`config.mk`:
```
export PLATFORM = asap7
export DESIGN_NAME = hyperbus_ctrl
export DESIGN_NICKNAME = d
export VERILOG_FILES = /design/src/rtl/hyperbus_pkg.sv /design/src/rtl/hyperbus_rd_capture.sv /design/src/rtl/hyperbus_ctrl.sv
export SDC_FILE = /design/constraint.sdc
export NUM_CORES = 1
export LEC_CHECK = 0
export BUFFER_PORTS_ARGS = -buffer_cell BUFx2_ASAP7_75t_R
export CELL_PAD_IN_SITES_DETAIL_PLACEMENT = 0
export CELL_PAD_IN_SITES_GLOBAL_PLACEMENT = 1
export CORE_ASPECT_RATIO = 1.25
export CORE_MARGIN = 1
export CORE_UTILIZATION = 47
export CORNER = TC
export CTS_CLUSTER_SIZE = 16
export DETAILED_ROUTE_END_ITERATION = 10
export GPL_TIMING_DRIVEN = 0
export HOLD_SLACK_MARGIN = 5.0
export PLACE_DENSITY_LB_ADDON = 0.1
export SYNTH_ARGS = -nofsm -noshare
export SYNTH_HDL_FRONTEND = slang
export SYNTH_SLANG_ARGS = --single-unit
export TNS_END_PERCENT = 20
```
`constraint.sdc`:
```
# times in ps, capacitances in fF
create_clock -name hbus_clk -period 665 [get_ports hbus_clk]
set_clock_uncertainty 20 [all_clocks]
set_input_delay 133 -clock hbus_clk [delete_from_list [all_inputs] [get_ports hbus_clk]]
set_output_delay 133 -clock hbus_clk [all_outputs]
set_load 5 [all_outputs]
```
`src/rtl/hyperbus_pkg.sv`:
```
// Shared types and constants for the HyperBus controller: FSM states and command/address layout.
package hyperbus_pkg;

    typedef enum logic [2:0] {
        ST_IDLE,
        ST_CS_SETUP,
        ST_CA,
        ST_LAT,
        ST_WRITE,
        ST_READ,
        ST_CS_HOLD,
        ST_RECOVER
    } state_t;

    localparam int CA_RW    = 47;
    localparam int CA_AS    = 46;
    localparam int CA_BURST = 45;
    localparam int CA_BYTES = 6;

    // Memory space, linear burst; the word address is split around the reserved CA[15:3] field.
    function automatic logic [47:0] build_ca(input logic rd, input logic [31:0] adr);
        logic [47:0] ca;
        ca           = '0;
        ca[CA_RW]    = rd;
        ca[CA_AS]    = 1'b0;
        ca[CA_BURST] = 1'b1;
        ca[44:16]    = adr[31:3];
        ca[2:0]      = adr[2:0];
        return ca;
    endfunction

endpackage

```
`src/rtl/hyperbus_rd_capture.sv`:
```
// Read data capture: one DQ byte per RWDS transition, two bytes form a word.
// Latency: valid/dat_o one cycle after the second byte. No backpressure; waits indefinitely for RWDS.
// Cleared on READ entry so a stale RWDS level from latency is not mistaken for a strobe.
module hyperbus_rd_capture #(
    parameter int DATA_WIDTH = 16
) (
    input  logic                  hbus_clk,
    input  logic                  hbus_rst,
    input  logic                  clr,
    input  logic                  en,
    input  logic                  rwds_i,
    input  logic [7:0]            dq_i,
    output logic [DATA_WIDTH-1:0] dat_o,
    output logic                  valid
);

    logic       rwds_prev;
    logic       phase;
    logic [7:0] hi_q;

    always_ff @(posedge hbus_clk or posedge hbus_rst) begin
        if (hbus_rst) begin
            rwds_prev <= 1'b0;
            phase     <= 1'b0;
            hi_q      <= 8'h00;
            dat_o     <= '0;
            valid     <= 1'b0;
        end else begin
            valid <= 1'b0;
            if (clr) begin
                rwds_prev <= 1'b0;
                phase     <= 1'b0;
            end else if (en) begin
                rwds_prev <= rwds_i;
                if (rwds_i != rwds_prev) begin
                    if (!phase) begin
                        hi_q  <= dq_i;
                        phase <= 1'b1;
                    end else begin
                        dat_o <= DATA_WIDTH'({hi_q, dq_i});
                        valid <= 1'b1;
                        phase <= 1'b0;
                    end
                end
            end
        end
    end

endmodule

```
`src/rtl/hyperbus_ctrl.sv`:
```
// HyperBus memory controller: native word requests -> CS#/CK/DQ/RWDS burst transactions.
// Latency: CS setup + 6 CA + latency + data + CS hold + recovery; data byte per hbus_clk cycle.
// Backpressure: busy blocks new requests; ready paces write words; `HYPERBUS_VAR_LATENCY_EN` samples RWDS for 1x/2x latency.
module hyperbus_ctrl
    import hyperbus_pkg::*;
#(
    parameter int ADDR_WIDTH  = 32,
    parameter int DATA_WIDTH  = 16,
    parameter int BURST_WORDS = 2,
    parameter int LATENCY     = 6,
    parameter int RECOVERY    = 4
) (
    input  logic                  hbus_clk,
    input  logic                  hbus_rst,
    input  logic [ADDR_WIDTH-1:0] adr_i,
    input  logic [DATA_WIDTH-1:0] dat_i,
    output logic [DATA_WIDTH-1:0] dat_o,
    input  logic                  rrq,
    input  logic                  wrq,
    output logic                  ready,
    output logic                  valid,
    output logic                  busy,
    output logic                  hb_cs_n,
    output logic                  hb_ck,
    output logic [7:0]            hb_dq_o,
    output logic                  hb_dq_oe,
    input  logic [7:0]            hb_dq_i,
    output logic                  hb_rwds_o,
    output logic                  hb_rwds_oe,
    input  logic                  hb_rwds_i
);

    state_t      state;
    logic [7:0]  cnt;
    logic [7:0]  wcnt;
    logic [47:0] ca_q;
    logic        is_rd;
    logic        rearm;
    logic        wr_hi;
    logic [7:0]  dq_q;
    logic        lat2x;
    logic [7:0]  lat_last;
    logic        rd_clr;
    logic        rd_en;

`ifndef HYPERBUS_VAR_LATENCY_EN
    assign lat2x = 1'b1;
`endif

    assign lat_last  = lat2x ? 8'(4*LATENCY-1) : 8'(2*LATENCY-1);
    assign rd_clr    = (state == ST_LAT) && (cnt == lat_last);
    assign rd_en     = (state == ST_READ);
    assign hb_rwds_o = 1'b0;
    // High byte goes straight from dat_i during the ready cycle; low byte is held for the next.
    assign hb_dq_o   = wr_hi ? dat_i[DATA_WIDTH-1 -: 8] : dq_q;

    always_ff @(posedge hbus_clk or posedge hbus_rst) begin
        if (hbus_rst) begin
            state      <= ST_IDLE;
            cnt        <= 8'd0;
            wcnt       <= 8'd0;
            ca_q       <= '0;
            is_rd      <= 1'b0;
            rearm      <= 1'b1;
            wr_hi      <= 1'b0;
            dq_q       <= 8'h00;
            hb_cs_n    <= 1'b1;
            hb_ck      <= 1'b0;
            hb_dq_oe   <= 1'b0;
            hb_rwds_oe <= 1'b0;
            ready      <= 1'b0;
            busy       <= 1'b0;
`ifdef HYPERBUS_VAR_LATENCY_EN
            lat2x      <= 1'b0;
`endif
        end else begin
            ready <= 1'b0;
            if (!rrq && !wrq) rearm <= 1'b1;
            case (state)
                ST_IDLE: if ((rrq || wrq) && rearm) begin
                    rearm   <= 1'b0;
                    is_rd   <= rrq;
                    ca_q    <= build_ca(rrq, 32'(adr_i));
                    busy    <= 1'b1;
                    hb_cs_n <= 1'b0;
                    state   <= ST_CS_SETUP;
                end
                ST_CS_SETUP: begin
                    state    <= ST_CA;
                    cnt      <= 8'd0;
                    hb_ck    <= 1'b1;
                    hb_dq_oe <= 1'b1;
                    dq_q     <= ca_q[47:40];
                    ca_q     <= ca_q << 8;
                end
                ST_CA: begin
                    hb_ck <= ~hb_ck;
`ifdef HYPERBUS_VAR_LATENCY_EN
                    if (cnt == 8'd0) lat2x <= hb_rwds_i;
`endif
                    if (cnt == 8'(CA_BYTES-1)) begin
                        state    <= ST_LAT;
                        cnt      <= 8'd0;
                        hb_dq_oe <= 1'b0;
                        dq_q     <= 8'h00;
                    end else begin
                        cnt  <= cnt + 8'd1;
                        dq_q <= ca_q[47:40];
                        ca_q <= ca_q << 8;
                    end
                end
                ST_LAT: begin
                    hb_ck <= ~hb_ck;
                    if (cnt == lat_last) begin
                        cnt  <= 8'd0;
                        wcnt <= 8'd0;
                        if (is_rd) begin
                            state <= ST_READ;
                        end else begin
                            state      <= ST_WRITE;
                            hb_dq_oe   <= 1'b1;
                            hb_rwds_oe <= 1'b1;
                            wr_hi      <= 1'b1;
                            ready      <= 1'b1;
                        end
                    end else begin
                        cnt <= cnt + 8'd1;
                    end
                end
                ST_WRITE: begin
                    if (wr_hi) begin
                        hb_ck <= ~hb_ck;
                        wr_hi <= 1'b0;
                        dq_q  <= dat_i[7:0];
                    end else if (wcnt == 8'(BURST_WORDS-1)) begin
                        state      <= ST_CS_HOLD;
                        hb_ck      <= 1'b0;
                        hb_dq_oe   <= 1'b0;
                        hb_rwds_oe <= 1'b0;
                        dq_q       <= 8'h00;
                    end else begin
                        hb_ck <= ~hb_ck;
                        wcnt  <= wcnt + 8'd1;
                        wr_hi <= 1'b1;
                        ready <= 1'b1;
                    end
                end
                ST_READ: begin
                    if (valid && wcnt == 8'(BURST_WORDS-1)) begin
                        state <= ST_CS_HOLD;
                        hb_ck <= 1'b0;
                    end else begin
                        hb_ck <= ~hb_ck;
                        if (valid) wcnt <= wcnt + 8'd1;
                    end
                end
                ST_CS_HOLD: begin
                    state   <= ST_RECOVER;
                    hb_cs_n <= 1'b1;
                    cnt     <= 8'd0;
                end
                ST_RECOVER: begin
                    if (cnt == 8'(RECOVERY-1)) begin
                        state <= ST_IDLE;
                        busy  <= 1'b0;
                    end else begin
                        cnt <= cnt + 8'd1;
                    end
                end
                default: state <= ST_IDLE;
            endcase
        end
    end

    hyperbus_rd_capture #(
        .DATA_WIDTH(DATA_WIDTH)
    ) u_rd_capture (
        .hbus_clk(hbus_clk),
        .hbus_rst(hbus_rst),
        .clr     (rd_clr),
        .en      (rd_en),
        .rwds_i  (hb_rwds_i),
        .dq_i    (hb_dq_i),
        .dat_o   (dat_o),
        .valid   (valid)
    );

endmodule

```
==> results_dict.tcl, run 1 <==
set metrics [dict create \
    status "complete, no violations" \
    routed_via_density 6.75 \
    critPathMaxFanout 10 \
    cts-hold-fix-buffers 0 \
    finalInstanceArea_um2 99.5 \
    start_util_pct 47.8 \
    final_layout_size_suffix_gt1_share_pct 32.0 \
    dpl_cell_area_um2 96.9 \
    hp-start "ca_q[10]" \
    areaGrowthSynthToFinish_pct 21.3 \
    critPathArrivalTime_ps 334 \
    power.share.sequential_pct 30.9 \
    min_path_type "reg -> reg" \
    portBuffers 91 \
    floorplan.io_pins 93 \
    root_buffer "BUFx4" \
    clk_latency_ps 70 \
    synth.top_cells.by_area "DFFASRHQNx1 (47%), OA21x2 (8.0%), AO21x1 (5.3%), AOI21x1 (5.1%), NAND2x1 (4.4%)" \
    finalSetupViolCount 0 \
    yosysTopAreaCell "DFFASRHQNx1" \
    hold_slack_ps 35.7 \
    ys_warn_count 1 \
    crit_slowest_cell "DFFASRHQNx1" \
    syn_area_um2 82.0 \
    clk_pin_slew_ps 33 \
    grt_pass1_vias 5793 \
    finalCritPeriodShare_pct 73.2 \
    p_int_uw 583 \
    r2r_end "ca_q[45]" \
    switchingPower_uw 488 \
    cp-end-kind "output port" \
    cts_buffers 9 \
    cts_tree "done" \
    pwr-share-comb_pct 59.5 \
    routedWlPerCell_um 1.96 \
    pwr-share-clk_pct 9.6 \
    netlist_instances 565 \
    drtIter0Drc 107 \
    totalWireLength_um 1730 \
    p_leak_uw 0.0672 \
    path_class "reg -> out" \
    power_density_nw_per_um2 10800 \
    gp_congestion 0.542 \
    die_area_um2 232 \
    holdPathStages 1 \
    reg2reg_depth 6 \
    drv_cap 0 \
    cts_sinks 101 \
    fin_util_pct 58.0 \
    cp-start-kind "flop" \
    cp_top_family "buffers and inverters" \
    clk_path_buf_depth 2 \
    tns_ps 0 \
    die_x_um 13.8 \
    slew_viol_final 0 \
    vias 5951 \
    final_common_cell "BUFx2" \
    dpl.hpwl_um 1330 \
    grt_pass1_wl_um 2840 \
    postSynthAreaPerCell_um2 0.145 \
    synth_ff_type "DFFASRHQNx1" \
    hold_viol_final 0 \
    cpPeakStageDelay_ps 81 \
    drtAntennaViolNets 0 \
    r2r-start "cnt[3]" \
    ys_async_sr_fraction_pct 100 \
    fp.dieH_um 16.8 \
    dr.pass1.iters 4 \
    globalRouteTotalUtil_pct 9.38 \
    grt_max_degree 44 \
    cts_resized 0 \
    cts_setup_buffers 0 \
    diodes 0 \
    worst_slew_pin_slew_ps 107 \
    path_cells "INVx1 > BUFx2 > NAND2x1 > OAI21x1 > BUFx2" \
    irDropWorstVdd_uv 3020 \
    path_buf_inv 3 \
    overflow 0 \
    drcViolationCount 0 \
    layout_common_cells "BUFx2 (112), DFFASRHQNx1 (101), TIEHIx1 (101)" \
    relSlewSlack_pct 66.7 \
    fp.coreArea_um2 172 \
    hold_end "ca_q[10]" \
    r2r_setup_slack_ps 330 \
    ys_types 42 \
    synth-seq-area-share_pct 46.7 \
    critical_path.most_common_cell "BUFx2" \
    max_freq_ghz 2.06 \
    synth_seq_cells 101 \
    cts_max_level 3 \
    cp.required_ps 512 \
    fin_crit_ps 487 \
    row_count 54 \
    nNetsFinal 830 \
    synth_top_area_share_pct 46.7 \
    switching_share_pct 45.6 \
    rsz0062_at_grt "false" \
]
[Yosys cell counts, drive strengths merged (15+ instances only)]
cell type,n
AND3,20
AO21,50
AOI21,36
BUF,36
DFFASRHQN,101
INV,57
NAND2,43
NOR2,39
OA21,64
OAI21,22
OR3,15
[area by class of cell]
class                           instances  area [µm²]
Tap cell                              108        3.15
Timing Repair Buffer                   93        7.39
Clock inverter                          7        1.63
Tie cell                              102        4.46
Multi-Input combinational cell        369        37.9
Sequential cell                       101        38.3
Fill cell                             944        72.2
Clock buffer                            9       0.919
Inverter                               57        2.52
Buffer                                 36        3.22
[worst max-delay path by stage]
stage,startpoint,cells after the start,slack (ps),to
after CTS,wr_hi,5,176,hb_dq_o[6]
final,wr_hi,5,178,hb_dq_o[6]
after floorplan,hbus_rst,1,125,hb_cs_n
after global placement,hbus_rst,2,0.5,hb_cs_n
after detailed placement,wr_hi,5,258,hb_dq_o[6]
after global routing,wr_hi,5,162,hb_dq_o[6]
[layer usage]
metal	share of wire, %	vias to the layer above	GRT usage, %	wire length (µm)
M1	-	2247	-	-
M2	36	3350	19.6	622
M3	55	279	20.7	944
M4	5.6	75	2.14	97
M5	3.9	0	3.22	68
M6	0	0	0	0
M7	0	-	0	0
[registers in the layout, indices dropped and copies added (netlist names), 3 cells and up]
signal	cells
state	3
ca_q	38
dq_q	8
wcnt	8
cnt	8
u_rd_capture.dat_o	16
u_rd_capture.hi_q	8
[power groups by stage]
stage | Sequential, µW | Clock (µW) | Combinational (µW)
floorplan | 329 | 0 | 539
global placement | 338 | 0 | 629
detailed placement | 337 | 0 | 636
CTS | 331 | 105 | 639
global route | 335 | 110 | 668
finish | 330 | 103 | 637
[kinds of logic (layout without fill, tap and decap cells)]
group                     after synthesis  after routing  synth area share, %
AOI/OAI and AO/OA                     194            194                 25.3
and+or+nand+nor                       169            169                 19.7
DFF                                   101            101                 46.7
buffers and inverters                  93            202                 6.97
xor gates and xnor gates                6              6                 1.19
other                                   2            102                0.107
[stage by stage]
| stage | worst slack (ps) | std cells | power [µW] |
|---|---|---|---|
| 2_1_floorplan | 125 | 665 | 869 |
| 3_3_place_gp | 0.483 | 864 | 967 |
| 3_5_place_dp | 258 | 866 | 974 |
| 4_1_cts | 176 | 882 | 1070 |
| 5_1_grt | 162 | 882 | 1110 |
| 6_report | 178 | 882 | 1070 |
Note: power is estimated with default switching activity, not from simulation.
==> run 2, diff against run 1 <==
==> constraint.sdc (replaced) <==
# times in ps, capacitances in fF
create_clock -name hbus_clk -period 466 [get_ports hbus_clk]
set_clock_uncertainty 20 [all_clocks]
set_input_delay 93.2 -clock hbus_clk [delete_from_list [all_inputs] [get_ports hbus_clk]]
set_output_delay 93.2 -clock hbus_clk [all_outputs]
set_load 5 [all_outputs]
==> results_dict.tcl, run 2 (synthesis results as in run 1) <==
set metrics [dict create \
    status "complete, no violations" \
    fin_util_pct 57.7 \
    relSlewSlack_pct 66.1 \
    start_util_pct 47.8 \
    diodes 0 \
    hold_viol_final 0 \
    power.share.sequential_pct 31.0 \
    dr_wl_m3_um 932 \
    p_int_uw 832 \
    dpl.hpwl_um 1320 \
    grt_pass1_vias 5832 \
    clk_latency_ps 69 \
    cp.required_ps 353 \
    drv_cap 0 \
    path_class "reg -> out" \
    critPathArrivalTime_ps 332 \
    clk_pin_slew_ps 33 \
    drtAntennaViolNets 0 \
    fin_crit_ps 445 \
    power_density_nw_per_um2 15400 \
    cts_buffers 9 \
    drcViolationCount 0 \
    p_leak_uw 0.0673 \
    final_common_cell "BUFx2" \
    clk_path_buf_depth 2 \
    largest_reg_flops 38 \
    die_x_um 13.8 \
    drtIter0Drc 178 \
    floorplan.io_pins 93 \
    cts-hold-fix-buffers 0 \
    die_area_um2 232 \
    root_buffer "BUFx4" \
    routedWlPerCell_um 1.96 \
    areaGrowthSynthToFinish_pct 20.8 \
    cts_sinks 101 \
    pwr-share-clk_pct 9.6 \
    dr.pass1.iters 4 \
    layout_common_cells "BUFx2 (112), DFFASRHQNx1 (101), TIEHIx1 (101)" \
    nNetsFinal 830 \
    finalPower_uw 1530 \
    finalSetupViolCount 0 \
    overflow 0 \
    slew_viol_final 0 \
    max_freq_ghz 2.25 \
    fp.dieH_um 16.8 \
    routed_via_density 6.78 \
    vias 5978 \
    cp-end-kind "output port" \
    finalCritPeriodShare_pct 95.5 \
    final_layout_size_suffix_gt1_share_pct 32.0 \
    fp.coreArea_um2 172 \
    m2_length_um 605 \
    cts_setup_buffers 0 \
    top_register "ca_q" \
    m4_length_um 126 \
    pwr-share-comb_pct 59.5 \
    cts_resized 0 \
    switchingPower_uw 694 \
    fin_cells 882 \
    totalWireLength_um 1730 \
    irDropWorstVdd_uv 4270 \
    dpl.cell_count 866 \
    globalRouteTotalUtil_pct 9.27 \
    worst_slew_pin_slew_ps 109 \
    gp_congestion 0.548 \
    cts_max_level 3 \
    cts_tree "done" \
    tns_ps 0 \
    grt_max_degree 41 \
    grt_pass1_wl_um 2810 \
    switching_share_pct 45.5 \
    row_count 54 \
    rsz0062_at_grt "false" \
    portBuffers 91 \
    critPathMaxFanout 10 \
    min_path_type "in -> async" \
    reg_top3 "ca_q (38), u_rd_capture.dat_o (16)" \
    cp-start-kind "flop" \
]
==> run 2: cell count changes in the layout (fill, tap and decap cells not counted) <==
cell          before  now
CKINVDCx6p67       2    1
INVx8              0    1
INVx6              1    2
CKINVDCx5p33       2    1
==> run 2: final cells by class <==
class	instances	area, µm²
inverters	57	2.52
well taps	108	3.15
repair buffers	93	7.39
tie cells	102	4.46
multi-input cells	369	37.9
plain buffers	36	3.22
flip-flops and latches	101	38.3
clock buffers	9	0.919
clock inverters	7	1.22
fillers	943	72.6
==> run 2: final timing paths <==
kind / cells after the start / slack, ps / start / endpoint
worst min register to register: 1 / 36 / ca_q[8] / ca_q[8]
min in group hbus_clk: 2 / 15 / wrq / rearm
max in group asynchronous: 4 / 265 / hbus_rst / hb_cs_n
worst max-delay path: 5 / 21 / wr_hi / hb_dq_o[6]
worst min-delay path: 2 / 14 / hbus_rst / dq_q[6]
worst max register to register: 6 / 134 / cnt[3] / ca_q[45]
==> run 2: stage by stage <==
stage          hold slack (ps)  instance area (µm²)  worst slack, ps
2_1_floorplan             34.4                 86.4              140
3_3_place_gp              38.2                 96.1             81.0
3_5_place_dp              38.8                 96.9             95.2
4_1_cts                   10.5                 99.1             14.5
5_1_grt                   6.90                 99.1             2.34
6_report                  14.5                 99.1             21.0
==> run 2: power groups by stage <==
| stage | clock network, µW | registers, µW | logic, µW |
|---|---|---|---|
| 6_report | 146 | 472 | 907 |
| 5_1_grt | 158 | 478 | 950 |
| 3_3_place_gp | 0 | 481 | 897 |
| 3_5_place_dp | 0 | 482 | 908 |
| 4_1_cts | 149 | 473 | 910 |
| 2_1_floorplan | 0 | 469 | 770 |
==> run 2: worst max-delay path, cell delays in order (launching register included) <==
cell	delay (ps)
DFFASRHQNx1	81
INVx1	63
BUFx2	59
NAND2x1	18
OAI21x1	9
BUFx2	31
==> run 2: layer usage <==
| layer | vias to the layer above | GRT usage (%) | part of all wire [%] |
|---|---|---|---|
| M1 | 2247 | - | - |
| M2 | 3321 | 19.8 | 35 |
| M3 | 342 | 20.3 | 54 |
| M4 | 68 | 2.02 | 7.3 |
| M5 | 0 | 2.90 | 3.7 |
| M6 | 0 | 0 | 0 |
| M7 | - | 0 | 0 |
==> run 3, diff against run 2 <==
--- a/config.mk
+++ b/config.mk
@@ -16,7 +16,7 @@
 export DETAILED_ROUTE_END_ITERATION = 10
 export GPL_TIMING_DRIVEN = 0
 export HOLD_SLACK_MARGIN = 5.0
-export PLACE_DENSITY_LB_ADDON = 0.1
+export PLACE_DENSITY = 0.89
 export SYNTH_ARGS = -nofsm -noshare
 export SYNTH_HDL_FRONTEND = slang
 export SYNTH_SLANG_ARGS = --single-unit
==> results_dict.tcl, run 3 (synthesis results as in run 1) <==
set metrics [dict create \
    switching_share_pct 44.7 \
    hold_viol_final 0 \
    critPathArrivalTime_ps 329 \
    critPathMaxFanout 10 \
    reg_top3 "ca_q (38), u_rd_capture.dat_o (16)" \
    tns_ps 0 \
    drtIter0Drc 167 \
    cts_resized 0 \
    cp-startpoint "wr_hi" \
    routed_via_density 6.70 \
    cts_tree "done" \
    max_freq_ghz 2.26 \
    worst_slew_pin_slew_ps 105 \
    dr.pass1.iters 3 \
    power_density_nw_per_um2 15500 \
    gp_congestion 0.579 \
    vias 5905 \
    r2r_setup_slack_ps 134 \
    totalWireLength_um 1670 \
    routedWlPerCell_um 1.90 \
    dpl_cell_area_um2 96.9 \
    top_register "ca_q" \
    floorplan.io_pins 93 \
    fin_util_pct 57.5 \
    grt_max_degree 44 \
    areaGrowthSynthToFinish_pct 20.4 \
    dpl.cell_count 866 \
    use_m4_pct 2.29 \
    row_count 54 \
    r2r_end "state[1]" \
    irDropWorstVdd_uv 3190 \
    grt_pass1_vias 5517 \
    cts-hold-fix-buffers 0 \
    min_path_type "in -> reg" \
    cp.required_ps 353 \
    cts_buffers 9 \
    path_class "reg -> out" \
    rsz0062_at_grt "false" \
    clk_path_buf_depth 2 \
    dpl.hpwl_um 1290 \
    globalRouteTotalUtil_pct 8.78 \
    fp.dieH_um 16.8 \
    cp-start-kind "flop" \
    cts_max_level 3 \
    r2r-start "cnt[3]" \
    drcViolationCount 0 \
    finalInstanceArea_um2 98.7 \
    slew_viol_final 0 \
    fp.coreArea_um2 172 \
    p_leak_uw 0.0674 \
    grt_use_m3_pct 18.0 \
    cp-end-kind "output port" \
    reg2reg_depth 6 \
    grt_pass1_wl_um 2650 \
    power.share.sequential_pct 30.9 \
    switchingPower_uw 682 \
    layout_common_cells "BUFx2 (112), DFFASRHQNx1 (101), TIEHIx1 (101)" \
    clk_latency_ps 68 \
    drv_cap 0 \
    pwr-share-clk_pct 9.7 \
    fin_cells 882 \
    cts_setup_buffers 0 \
    overflow 0 \
    status "complete, no violations" \
    start_util_pct 47.8 \
    diodes 0 \
    use_m2_pct 19.8 \
    busiest_layer "M2" \
    portBuffers 91 \
    pwr-share-comb_pct 59.4 \
    relSlewSlack_pct 67.3 \
    p_int_uw 843 \
    finalSetupViolCount 0 \
    largest_reg_flops 38 \
    clk_pin_slew_ps 30 \
    cts_sinks 101 \
    finalCritPeriodShare_pct 94.9 \
    final_layout_size_suffix_gt1_share_pct 32.0 \
    die_area_um2 232 \
    drtAntennaViolNets 0 \
    nNetsFinal 830 \
    die_x_um 13.8 \
    final_common_cell "BUFx2" \
    endpoint "hb_dq_o[5]" \
    root_buffer "BUFx4" \
    fin_crit_ps 442 \
]
[run 3: worst max-delay path, stage by stage (launching register included)]
cell	delay, ps
DFFASRHQNx1	81
INVx1	62
BUFx2	58
NAND2x1	18
OAI21x1	9
BUFx2	31
[run 3: per-layer routing]
metal / wire length, µm / part of all wire (%)
M7: 0 / 0
M6: 0 / 0
M5: 60 / 3.6
M4: 126 / 7.5
M3: 855 / 51
M2: 630 / 38
[run 3: power groups by stage]
stage | Clock, µW | Combinational (µW) | Sequential, µW
after floorplan | 0 | 770 | 469
after global placement | 0 | 892 | 479
after detailed placement | 0 | 904 | 480
after CTS | 150 | 907 | 471
after global routing | 157 | 946 | 477
final | 148 | 906 | 471
[run 3: worst min path at each step]
stage | start | end | slack, ps | cells after the start
2_1_floorplan | ca_q[47] | ca_q[47] | 34 | 1
3_3_place_gp | ca_q[46] | ca_q[46] | 37 | 1
3_5_place_dp | ca_q[47] | ca_q[47] | 37 | 1
4_1_cts | wrq | rearm | 11 | 2
5_1_grt | wrq | rearm | 8 | 2
6_report | wrq | rearm | 13 | 2
[run 3: area by class of cell]
class                           count  area, µm²
Tie cell                          102       4.46
Buffer                             36       3.22
Multi-Input combinational cell    369       37.9
Sequential cell                   101       38.3
Inverter                           57       2.52
Timing Repair Buffer               93       7.39
Fill cell                         947       72.9
Clock buffer                       11       1.30
Tap cell                          108       3.15
Clock inverter                      5      0.510
[run 3: metrics by stage]
stage               hold WS [ps]  power [µW]  worst slack, ps
finish                      13.0        1530             23.9
global route                7.81        1580             10.0
CTS                         10.9        1530             21.7
detailed placement          37.2        1380              100
global placement            36.7        1370             84.6
floorplan                   34.4        1240              140
